**config.mk**
```make
export PLATFORM = ihp-sg13g2
export DESIGN_NAME = l2_req_arbiter
export DESIGN_NICKNAME = d
export VERILOG_FILES = /design/src/rtl/l2_req_arbiter.sv
export SDC_FILE = /design/constraint.sdc
export NUM_CORES = 1
export LEC_CHECK = 0
export BUFFER_PORTS_ARGS = -buffer_cell sg13g2_buf_2
export CORE_UTILIZATION = 25
export CTS_CLUSTER_DIAMETER = 50
export DETAILED_ROUTE_END_ITERATION = 6
export SETUP_SLACK_MARGIN = 0.5
export SLEW_MARGIN = 30
export SYNTH_ARGS = -nofsm -noshare
export SYNTH_HDL_FRONTEND = slang
export SYNTH_SLANG_ARGS = --single-unit
```
**constraint.sdc**
```tcl
create_clock -name clock -period 1.8 [get_ports clock]
set_input_delay 0.36 -clock clock [delete_from_list [all_inputs] [get_ports clock]]
set_output_delay 0.36 -clock clock [all_outputs]
set_load 0.05 [all_outputs]
```
**src/rtl/l2_req_arbiter.sv**
```systemverilog
// l2_req_arbiter: shares the single L2 request port between NUM_CORES L1s.
//
// One pending L1 request is selected at a time. EVICT requests take
// priority over all other types. Within each class the scan starts at
// rr_ptr and wraps around. The granted packet is held on the L2 input
// until the L2 reports completion. A watchdog abandons a transaction that
// the L2 never completes and raises a sticky error flag.
//
// Ports:
//   clock, reset        rising-edge clock, async active-low reset
//   req_valid/packet    per-core request, held by the L1 until req_ready
//   req_ready           one-hot accept pulse, combinational, IDLE only
//   l2_req_valid        l2_entry_packet carries a live transaction
//   l2_entry_packet     granted request (core_id forced), zero when idle
//   l2_stall, l2_done   L2 back-pressure and completion pulse
//   grant_core          core id of the current or most recent grant
//   busy, timeout_err   FSM not idle; sticky watchdog flag
//   dbg_state_o         FSM state: 0 = IDLE, 1 = ISSUE, 2 = WAIT
//   dbg_rr_ptr_o        round-robin scan start pointer
//
// Handshakes:
//   L1 side: a request transfers in the cycle where req_valid[c] and
//     req_ready[c] are both high. The L1 keeps req_valid[c] and
//     req_packet[c] stable until then.
//   L2 side: the presented packet is accepted on a cycle with
//     l2_req_valid=1 and l2_stall=0. Completion is the l2_done pulse in
//     that cycle or in any later cycle.

`ifndef NUM_CORES
`define NUM_CORES 4
`endif

package l2_pkg;
  localparam int CORE_ID_W = 4;
  typedef logic [CORE_ID_W-1:0] core_id_t;
  typedef enum logic [1:0] {
    REQ_READ  = 2'd0,
    REQ_WRITE = 2'd1,
    REQ_EVICT = 2'd2
  } req_type_e;
  typedef struct packed {
    req_type_e   req_type;
    core_id_t    core_id;
    logic [15:0] addr;
    logic [31:0] data;
  } l2_entry_packet_t;
endpackage

module l2_req_arbiter
  import l2_pkg::*;
#(
  parameter int NUM_CORES = `NUM_CORES,
  parameter int TIMEOUT   = 1024
) (
  input  logic                             clock,
  input  logic                             reset,
  input  logic [NUM_CORES-1:0]             req_valid,
  input  l2_entry_packet_t [NUM_CORES-1:0] req_packet,
  output logic [NUM_CORES-1:0]             req_ready,
  output logic                             l2_req_valid,
  output l2_entry_packet_t                 l2_entry_packet,
  input  logic                             l2_stall,
  input  logic                             l2_done,
  output logic [$clog2(NUM_CORES)-1:0]     grant_core,
  output logic                             busy,
  output logic                             timeout_err,
  output logic [1:0]                       dbg_state_o,
  output logic [$clog2(NUM_CORES)-1:0]     dbg_rr_ptr_o
);
  localparam int CW  = $clog2(NUM_CORES);
  localparam int WDW = $clog2(TIMEOUT + 1);

  localparam logic [1:0] S_IDLE  = 2'd0;
  localparam logic [1:0] S_ISSUE = 2'd1;
  localparam logic [1:0] S_WAIT  = 2'd2;

  localparam logic [CW-1:0]  LAST_CORE = CW'(NUM_CORES - 1);
  localparam logic [WDW-1:0] WD_LAST   = WDW'(TIMEOUT - 1);
  localparam logic [WDW-1:0] WD_MAX    = {WDW{1'b1}};

  logic [1:0]       state_q, state_d;
  logic [CW-1:0]    rr_ptr_q, rr_ptr_d;
  l2_entry_packet_t pkt_q, pkt_d;
  logic [CW-1:0]    grant_q, grant_d;
  logic [WDW-1:0]   wd_cnt_q, wd_cnt_d;
  logic             timeout_err_q, timeout_err_d;

  // Rotating scan starting at rr_ptr. Both classes are found in one pass:
  // the first EVICT seen and the first valid request of any type.
  logic          ev_found, any_found;
  logic [CW-1:0] ev_idx, any_idx, scan_idx, win_idx;

  always_comb begin
    ev_found  = 1'b0;
    any_found = 1'b0;
    ev_idx    = '0;
    any_idx   = '0;
    scan_idx  = '0;
    for (int i = 0; i < NUM_CORES; i++) begin
      // Explicit wrap so that non-power-of-two core counts work.
      if (int'(rr_ptr_q) + i >= NUM_CORES) scan_idx = CW'(int'(rr_ptr_q) + i - NUM_CORES);
      else                                  scan_idx = CW'(int'(rr_ptr_q) + i);
      if (req_valid[scan_idx]) begin
        if (!any_found) begin
          any_found = 1'b1;
          any_idx   = scan_idx;
        end
        if (!ev_found && req_packet[scan_idx].req_type == REQ_EVICT) begin
          ev_found = 1'b1;
          ev_idx   = scan_idx;
        end
      end
    end
    win_idx = ev_found ? ev_idx : any_idx;
  end

  // The pointer moves past the core that was just served.
  logic [CW-1:0] next_ptr;
  assign next_ptr = (grant_q == LAST_CORE) ? '0 : grant_q + 1'b1;

  always_comb begin
    state_d       = state_q;
    rr_ptr_d      = rr_ptr_q;
    pkt_d         = pkt_q;
    grant_d       = grant_q;
    wd_cnt_d      = wd_cnt_q;
    timeout_err_d = timeout_err_q;
    req_ready     = '0;
    case (state_q)
      S_IDLE: begin
        // The reset term keeps req_ready low while reset is held.
        if (any_found && reset) begin
          req_ready[win_idx] = 1'b1;
          pkt_d              = req_packet[win_idx];
          pkt_d.core_id      = core_id_t'(win_idx);
          grant_d            = win_idx;
          state_d            = S_ISSUE;
        end
      end
      S_ISSUE: begin
        // l2_done during a stall is ignored: nothing has been accepted yet.
        if (!l2_stall) begin
          if (l2_done) begin
            state_d  = S_IDLE;
            rr_ptr_d = next_ptr;
          end else begin
            state_d  = S_WAIT;
            wd_cnt_d = '0;
          end
        end
      end
      S_WAIT: begin
        if (wd_cnt_q != WD_MAX) wd_cnt_d = wd_cnt_q + 1'b1;
        if (l2_done) begin
          state_d  = S_IDLE;
          rr_ptr_d = next_ptr;
        end else if (wd_cnt_q == WD_LAST) begin
          timeout_err_d = 1'b1;
          state_d       = S_IDLE;
          rr_ptr_d      = next_ptr;
        end
      end
      default: state_d = S_IDLE;
    endcase
  end

  always_ff @(posedge clock or negedge reset) begin
    if (!reset) begin
      state_q       <= S_IDLE;
      rr_ptr_q      <= '0;
      pkt_q         <= '0;
      grant_q       <= '0;
      wd_cnt_q      <= '0;
      timeout_err_q <= 1'b0;
    end else begin
      state_q       <= state_d;
      rr_ptr_q      <= rr_ptr_d;
      pkt_q         <= pkt_d;
      grant_q       <= grant_d;
      wd_cnt_q      <= wd_cnt_d;
      timeout_err_q <= timeout_err_d;
    end
  end

  assign busy            = (state_q != S_IDLE);
  assign l2_req_valid    = busy;
  assign l2_entry_packet = busy ? pkt_q : '0;
  assign grant_core      = grant_q;
  assign timeout_err     = timeout_err_q;
  assign dbg_state_o     = state_q;
  assign dbg_rr_ptr_o    = rr_ptr_q;

endmodule

```
==> results of run 1 <==
## metal layers
layer   wire (um)  track usage  vias to the layer above  part of all wire
Metal1          -            -                     3052                 -
Metal2      15170       0.1583                     2538              0.55
Metal3      12140       0.1085                       82              0.44
Metal4        385            0                        4             0.014
Metal5         15            0                        -           0.00054
## registers in the layout, summed over array words and instances, names as in the netlist
name and flops:
dbg_rr_ptr_o 2, dbg_state_o 2, wd_cnt_q 11, timeout_err 1, pkt_q 52
## repair_timing
action	CTS	global route
gates resized for setup	187	36
setup endpoints to repair	122	138
pin swaps	22	44
setup buffers	19	23
## through the flow
| stage | power (uW) | utilization | hold WS, ns | instance area, sq um |
|---|---|---|---|---|
| after global routing | 12770 | 0.4017 | 0.2072 | 15650 |
| after global placement | 8284 | 0.3273 | 0.2906 | 12760 |
| after detailed placement | 8313 | 0.3273 | 0.2872 | 12760 |
| after floorplan | 7165 | - | 0.2695 | 10160 |
| final | 12230 | 0.4017 | 0.2338 | 15650 |
| after CTS | 11810 | 0.3868 | 0.2068 | 15070 |
## worst reg2reg max path: stages (launching register included)
cell and delay, ns:
dfrbpq_2 0.22, buf_8 0.09, buf_1 0.07, and2_1 0.10
a21o_1 0.10, a21o_1 0.10, nand3_1 0.06, a21o_1 0.14
buf_8 0.09, buf_1 0.08, buf_8 0.10, buf_16 0.09
buf_8 0.08, mux2_1 0.12, a221oi_1 0.16
## report_power, final
part	total, uW	internal [uW]	switching [uW]
Sequential	3120	2880	234
Combinational	7190	4110	3080
Clock	1920	1350	570
Total	12200	8340	3880
## cell usage after synthesis
master and n:
nor4_1 2, inv_4 2, mux2_1 104, buf_4 12
buf_2 13, a21o_1 7, inv_1 205, dfrbpq_1 68
or2_1 1, nand2_1 14, xor2_1 1, nand2b_1 5
nor2_2 1, a21oi_1 10, buf_1 18, a21oi_2 2
a22oi_1 2, nand3_1 8, tielo 1, and2_1 8
o21ai_1 26, nor2_1 64, and3_1 1, nor3_1 1
nand4_1 1, and4_1 3, xnor2_1 1, buf_8 5
a221oi_1 52, nor2b_1 57, nand3b_1 5, buf_16 6
## path summary, 6_finish.rpt
check,startpoint,end,slack [ns],depth (start not counted)
min reg2reg,wd_cnt_q[3]$_DFFE_PN0P_,wd_cnt_q[3]$_DFFE_PN0P_,0.28,1
min in group asynchronous,reset,pkt_q[31]$_DFFE_PN0P_,0.46,2
max in group asynchronous,reset,pkt_q[2]$_DFFE_PN0P_,0.61,5
min,l2_done,dbg_state_o[1]$_DFFE_PN0P_,0.23,2
max,dbg_rr_ptr_o[1]$_DFFE_PN0P_,req_ready[2],-0.11,11
max reg2reg,dbg_rr_ptr_o[1]$_DFFE_PN0P_,pkt_q[29]$_DFFE_PN0P_,0.06,14
## kinds of logic after synthesis
family | after synthesis
buffers and inverters | 261
XOR/XNOR | 2
flip-flops | 68
AND/OR/NAND/NOR | 171
other | 1
AO/OA/AOI/OAI | 99
multiplexers | 104
## cell type report
| type | count | share of cell area |
|---|---|---|
| Inverter | 207 | 0.07279 |
| Sequential cell | 68 | 0.2137 |
| Multi-Input combinational cell | 376 | 0.3082 |
| Timing Repair Buffer | 413 | 0.3523 |
| Clock buffer | 17 | 0.04787 |
| Tie cell | 2 | 0.0009273 |
| Clock inverter | 12 | 0.004173 |
==> impl_metrics.ini, run 1 <==
[clocking]
cts_root_buf = buf_8
cts_tree = built
ctsHtreeMaxLevel = 4
cts_buffer_depth = 2
cts_num_sinks = 68
clkTransAtPathRegs_ns = 0.03
clock_latency_ns = 0.30
holdBufCountCts = 0
numCtsBuffers = 17

[grt]
grt_pass1_wl_mm = 40.81
antenna_found_initial = 0
grt_max_degree = 17
first_global_vias = 6030
gr-total-overflow = 0
globalRouteTotalUtil = 0.06549

[sta]
tns_ns = -0.3835
maxSlewViolCount = 0
worstMarginPinSlew_ns = 0.2633
finalSetupViolations = 4
hold_viol = 0
finalCritPeriodShare = 1.060
drv_fanout = 1
fin_crit_ns = 1.909
fmax_mhz = 523.9
finClkSkew_ns = 0.003413
rsz0062_at_grt = yes
fin_ws_ns = -0.1087
slew_headroom = 0.8950

[setup_path]
start_kind = flop
worstSetupPathType = reg -> out
cpPeakStageDelay_ns = 0.21
timing.critical_path.buf_inv = 4
arrival_ns = 1.55
cp_slowest_cell = dfrbpq_2
cp-end-kind = output pin
path_delay_family = buffers and inverters
path_cells = buf_8, and2_1, buf_2, o21ai_1, a21oi_1, a21oi_1, a22oi_1, nor2b_1, buf_2, nor2b_2, buf_8
required_ns = 1.44
critPathMaxFanout = 4

[floorplan]
tapCellCount = 0
die-area_sq_um = 54670
die_w_um = 233.8
start_util = 0.2536
core-area_sq_um = 38970
rows = 52
pin_count = 291
die_y_um = 233.8

[finish]
area_delta_synth_final_pct = 58.41
final_cells = 1095
diodes = 0
num-fill-cells = 2406
final_common_cell = buf_2
layout-drive-gt1-share = 0.3973
multi_input_area_sq_um = 4824
regArea_sq_um = 3346
final_cell_mix = 235 x buf_2, 216 x inv_1, 104 x mux2_1, 81 x buf_8, 75 x buf_1
finalNetCount = 1309

[place]
dp_worst_setup_slack_ns = -0.1606
dp_hpwl_mm = 22.50
gp_congestion = 0.6186
place_inst = 1024
port_buffers = 272

[drt]
dr.pass1.iters = 4
drt-initial-drc-count = 279
drc = 0
wirelength_mm = 27.71
wire_per_inst_um = 25.31
antenna_left = 0
vias = 5676
viasPerCell = 5.184

[synth]
synth.avg_cell_area_sq_um = 14.00
muxShareOfSynthArea = 0.1910
yosys.cell_types.count = 32
synth_compound_area_frac = 0.1236
synth_top_area_share = 0.3371
synth_xor_area_frac = 0.002938
synth_area_sq_um = 9881
synthCells = 706
synth_area_leader_cell = dfrbpq_1
synth_comb_area_leader = buffers and inverters
yosys.area_share.simple = 0.1473
ys_ff_latch = 68
synth_area_leaders = dfrbpq_1 34%, mux2_1 19%, inv_1 11%
ys_seq_area_frac = 0.3371
ys_warn_count = 1

[power_and_ir_drop]
p_leak_uw = 1.613
p_per_area_nw_per_um2 = 781.2
irDropWorstVdd_mv = 20.46

[hold_path]
hp-class = in -> reg

[status]
violations = fanout limit, setup timing
outcome = finished, violations left

[run]
cap_viol_max_count = 0
Note: power is estimated with default switching activity, not from simulation.
==> run 2, diff against run 1 <==
Settings changed: CTS_BUF_LIST set to sg13g2_buf_4, SETUP_SLACK_MARGIN 0.5 to 0.02.
==> run 2 against run 1 <==
The flow still finishes with violations (fanout limit, setup timing). Clock power shrank 60%. Wire length is 1.6% lower. Critical path depth increased by 3. Via count down 1.4%. Total power fell by 24%. Maximum frequency rose by 1.5%. Clock skew up 0.0027 ns. Combinational power down 25%. Die area unchanged. Register-to-register slack lost 0.14 ns. Final area fell by 14%. Global-route usage fell by 0.12 points.
==> impl_metrics.ini, run 2 (synthesized netlist as in run 1, its figures left out) <==
[finish]
reg_top3 = pkt_q: 52 flops, wd_cnt_q: 11 flops
area_delta_synth_final_pct = 36.65
final_cell_mix = 287 x buf_2, 216 x inv_1, 104 x mux2_1, 70 x buf_1
design_area_sq_um = 13500
layout-drive-gt1-share = 0.3330
final_common_cell = buf_2
largest_reg_flops = 52
diodes = 0
finalNetCount = 1289
final_cells = 1075
top_register = pkt_q

[drt]
antenna_left = 0
viasPerCell = 5.206
wire_per_inst_um = 25.37
drt-initial-drc-count = 239
drc = 0
dr.pass1.iters = 4
wirelength_mm = 27.27
vias = 5596

[floorplan]
die_y_um = 233.8
core-area_sq_um = 38970
tapCellCount = 0
die_w_um = 233.8
pin_count = 291
die-area_sq_um = 54670
rows = 52
start_util = 0.2536

[grt]
globalRouteTotalUtil = 0.06426
first_global_vias = 5876
antenna_found_initial = 0
gr-total-overflow = 0
grt_pass1_wl_mm = 40.20
grt_max_degree = 17

[sta]
finalCritPeriodShare = 1.045
worstMarginPinSlew_ns = 0.2425
fmax_mhz = 531.7
maxSlewViolCount = 0
slew_headroom = 0.9033
finClkSkew_ns = 0.006072
tns_ns = -1.107
fin_ws_ns = -0.08079
rsz0062_at_grt = yes
fin_crit_ns = 1.881
hold_viol = 0
drv_fanout = 1
finalSetupViolations = 29

[power_and_ir_drop]
p_per_area_nw_per_um2 = 688.1
p_leak_uw = 1.673
irDropWorstVdd_mv = 11.80
total_power_uw = 9291

[clocking]
clkTransAtPathRegs_ns = 0.04
cts_num_sinks = 68
cts_buffer_depth = 2
cts_root_buf = buf_4
numCtsBuffers = 17
cts_tree = built
ctsHtreeMaxLevel = 4
clock_latency_ns = 0.29

[place]
dp_hpwl_mm = 22.61
placed_cell_area_sq_um = 12630
port_buffers = 272
gp_congestion = 0.6019
place_inst = 1026

[setup_path]
critPathMaxFanout = 6
arrival_ns = 2.03
cpPeakStageDelay_ns = 0.23
path_delay_family = buffers and inverters
worstSetupPathType = reg -> reg
timing.critical_path.buf_inv = 8
required_ns = 1.95
path_cells = inv_4, mux2_1, nand3_1, a221oi_1, buf_1, a21o_1, buf_8, buf_1, buf_8, buf_16, buf_2, buf_8, mux2_1, a221oi_1
crit_top_cell = buf_8
start_kind = flop
cp_slowest_cell = dfrbpq_2
cp-end-kind = flop

[hold_path]
hp-class = in -> reg

[run]
cap_viol_max_count = 0

[status]
outcome = finished, violations left
violations = fanout limit, setup timing
[run 2: layout make-up]
| cell class | count | area, sq um |
|---|---|---|
| fillers | 2597 | 25460 |
| multi-input cells | 376 | 4612 |
| repair buffers | 393 | 4086 |
| flip-flops and latches | 68 | 3339 |
| inverters | 207 | 1139 |
| clock buffers | 17 | 246.8 |
| clock inverters | 12 | 65.32 |
| tie cells | 2 | 14.52 |
[run 2: path summary, 6_finish.rpt]
path	from	end	slack (ns)	cells past startpoint
hold / removal	l2_done	dbg_state_o[1]$_DFFE_PN0P_	0.24	2
max in group asynchronous	reset	pkt_q[10]$_DFFE_PN0P_	0.74	4
setup reg to reg	dbg_rr_ptr_o[1]$_DFFE_PN0P_	pkt_q[22]$_DFFE_PN0P_	-0.08	14
min in group asynchronous	reset	pkt_q[52]$_DFFE_PN0P_	0.31	1
hold reg to reg	wd_cnt_q[3]$_DFFE_PN0P_	wd_cnt_q[3]$_DFFE_PN0P_	0.31	1
setup / recovery	dbg_rr_ptr_o[1]$_DFFE_PN0P_	pkt_q[22]$_DFFE_PN0P_	-0.08	14
[run 2: where the power goes]
part	internal [uW]	switching [uW]	total, uW
clock network	364	398	763
logic	2650	2770	5420
registers	2870	240	3110
total	5880	3400	9290
[run 2: per-layer routing]
layer	part of all wire	vias up	wire (um)	GRT usage
Metal1	-	3002	-	-
Metal2	0.57	2517	15470	0.1634
Metal3	0.42	75	11360	0.09977
Metal4	0.016	2	428	0.0004789
Metal5	0.00022	-	6	0
[run 2: through the flow]
step / hold WS (ns) / utilization / setup slack, ns
after floorplan: 0.2695 / - / 0.007066
after global placement: 0.2871 / 0.3241 / -0.09532
after detailed placement: 0.2946 / 0.3241 / -0.1681
after CTS: 0.2020 / 0.3395 / -0.07712
after global routing: 0.1944 / 0.3465 / -0.1959
final: 0.2351 / 0.3465 / -0.08079
[run 2: timing repair]
action	in CTS	in global routing
hold buffers	0	0
resized for setup	26	30
setup buffers	16	11
pin swaps	7	27
setup endpoints to repair	43	84
==> run 3, diff against run 2 <==
Settings changed: TNS_END_PERCENT set to 30.
==> run 3 against run 2 <==
The flow still finishes with violations (fanout limit, setup timing). Largest power group unchanged. Critical endpoint is now req_ready[0]. Via count shrank 0.89%. Highest routed layer is now Metal4. Final area shrank 0.39%. Clock power shrank 2%.
==> impl_metrics.ini, run 3 (synthesized netlist as in run 1, its figures left out) <==
[clocking]
clkTransAtPathRegs_ns = 0.05
clock_latency_ns = 0.29
cts_tree = built
ctsHtreeMaxLevel = 4
cts_buffer_depth = 2
cts_num_sinks = 68
cts_root_buf = buf_4
numCtsBuffers = 17

[grt]
globalRouteTotalUtil = 0.06322
first_global_vias = 6007
grt_max_degree = 17
use_metal3 = 0.1014
antenna_found_initial = 0
metal2_usage = 0.1571
grt-busiest-layer = Metal2
gr-total-overflow = 0
grt_pass1_wl_mm = 39.87
grtUsagemetal4 = 0

[finish]
finalNetCount = 1300
final_common_cell = buf_2
largest_reg_flops = 52
layout-drive-gt1-share = 0.3352
final_cell_mix = 289 x buf_2, 216 x inv_1, 104 x mux2_1, 78 x buf_1, 65 x dfrbpq_1
design_area_sq_um = 13450
top_register = pkt_q
diodes = 0
reg_top3 = pkt_q: 52 flops, wd_cnt_q: 11 flops
area_delta_synth_final_pct = 36.12

[setup_path]
path_cells = buf_2, nand3b_1, buf_1, o21ai_1, a21o_1, nand3_1, a21o_1, buf_8, buf_8, nor2b_2, buf_8
cp_slowest_cell = nand3b_1
required_ns = 1.44
cpPeakStageDelay_ns = 0.19
worstSetupPathType = in -> out
arrival_ns = 1.55
start_kind = primary input
cp-end-kind = output pin
crit_top_cell = buf_8
critPathMaxFanout = 5

[drt]
wire_per_inst_um = 24.49
dr.pass1.iters = 4
vias = 5546
wirelength_mm = 26.59
antenna_left = 0
viasPerCell = 5.107
drt-initial-drc-count = 270
drc = 0

[floorplan]
core-area_sq_um = 38970
die_w_um = 233.8
rows = 52
die-area_sq_um = 54670
pin_count = 291
start_util = 0.2536
die_y_um = 233.8
tapCellCount = 0

[sta]
maxSlewViolCount = 0
fmax_mhz = 524.3
fin_ws_ns = -0.1074
hold_viol = 0
rsz0062_at_grt = yes
slew_headroom = 0.9053
drv_fanout = 1
finClkSkew_ns = 0.009052
finalSetupViolations = 10
fin_crit_ns = 1.907
worstMarginPinSlew_ns = 0.2376
finalCritPeriodShare = 1.060

[status]
violations = fanout limit, setup timing
outcome = finished, violations left

[place]
gp_congestion = 0.6009
dp_hpwl_mm = 22.61
dp_worst_setup_slack_ns = -0.1971
placed_cell_area_sq_um = 12630
port_buffers = 272

[power_and_ir_drop]
irDropWorstVdd_mv = 10.04
p_leak_uw = 1.674
p_per_area_nw_per_um2 = 688.5

[hold_path]
hp-class = in -> reg

[run]
cap_viol_max_count = 0
## run 3: area by class of cell
cell class / instances / area (sq um)
clock buffers: 17 / 246.8
flip-flops and latches: 68 / 3337
inverters: 207 / 1139
clock inverters: 12 / 65.32
tie cells: 2 / 14.52
fillers: 2613 / 25520
repair buffers: 404 / 4019
multi-input cells: 376 / 4629
## run 3: worst paths after layout
check / startpoint / end / slack (ns) / depth (start not counted)
setup / recovery: req_packet[160] / req_ready[0] / -0.11 / 11
hold / removal: l2_done / dbg_state_o[1]$_DFFE_PN0P_ / 0.23 / 2
setup reg to reg: dbg_rr_ptr_o[1]$_DFFE_PN0P_ / pkt_q[39]$_DFFE_PN0P_ / -0.04 / 14
hold reg to reg: wd_cnt_q[3]$_DFFE_PN0P_ / wd_cnt_q[3]$_DFFE_PN0P_ / 0.31 / 1
max in group asynchronous: reset / pkt_q[10]$_DFFE_PN0P_ / 0.46 / 6
min in group asynchronous: reset / pkt_q[49]$_DFFE_PN0P_ / 0.42 / 2
## run 3: power breakdown
part           total, uW  switching [uW]  internal (uW)
clock network        751             386            364
registers           3120             248           2870
logic               5390            2750           2640
total               9260            3390           5870
## run 3: per-layer routing
layer / vias to the layer above / wire (um)
Metal5: - / 0
Metal4: 0 / 270
Metal3: 47 / 11420
Metal2: 2480 / 14900
Metal1: 3019 / -
## run 3: metrics by stage
stage	util	instances	TNS [ns]	hold WS [ns]	total power [uW]
floorplan	-	707	0	0.2695	6891
global placement	0.3242	1040	-3.574	0.2897	7993
detailed placement	0.3242	1040	-5.213	0.2940	8036
CTS	0.3376	1079	-0.4569	0.2035	8977
global route	0.3452	1086	-4.109	0.1966	9776
finish	0.3452	1086	-0.5058	0.2328	9261
## run 3: worst max-delay path: cells and delay by family
family                 cells  cell delay [ns]
AOI/OAI and AO/OA          3             0.37
buffers and inverters      5             0.46
and+or+nand+nor            3             0.34
## run 3: timing repair
| item | in CTS | in global routing |
|---|---|---|
| pin swaps | 7 | 39 |
| resized for setup | 23 | 39 |
| setup endpoints to repair | 37 | 70 |
| setup buffers | 10 | 7 |
| hold buffers | 0 | 0 |
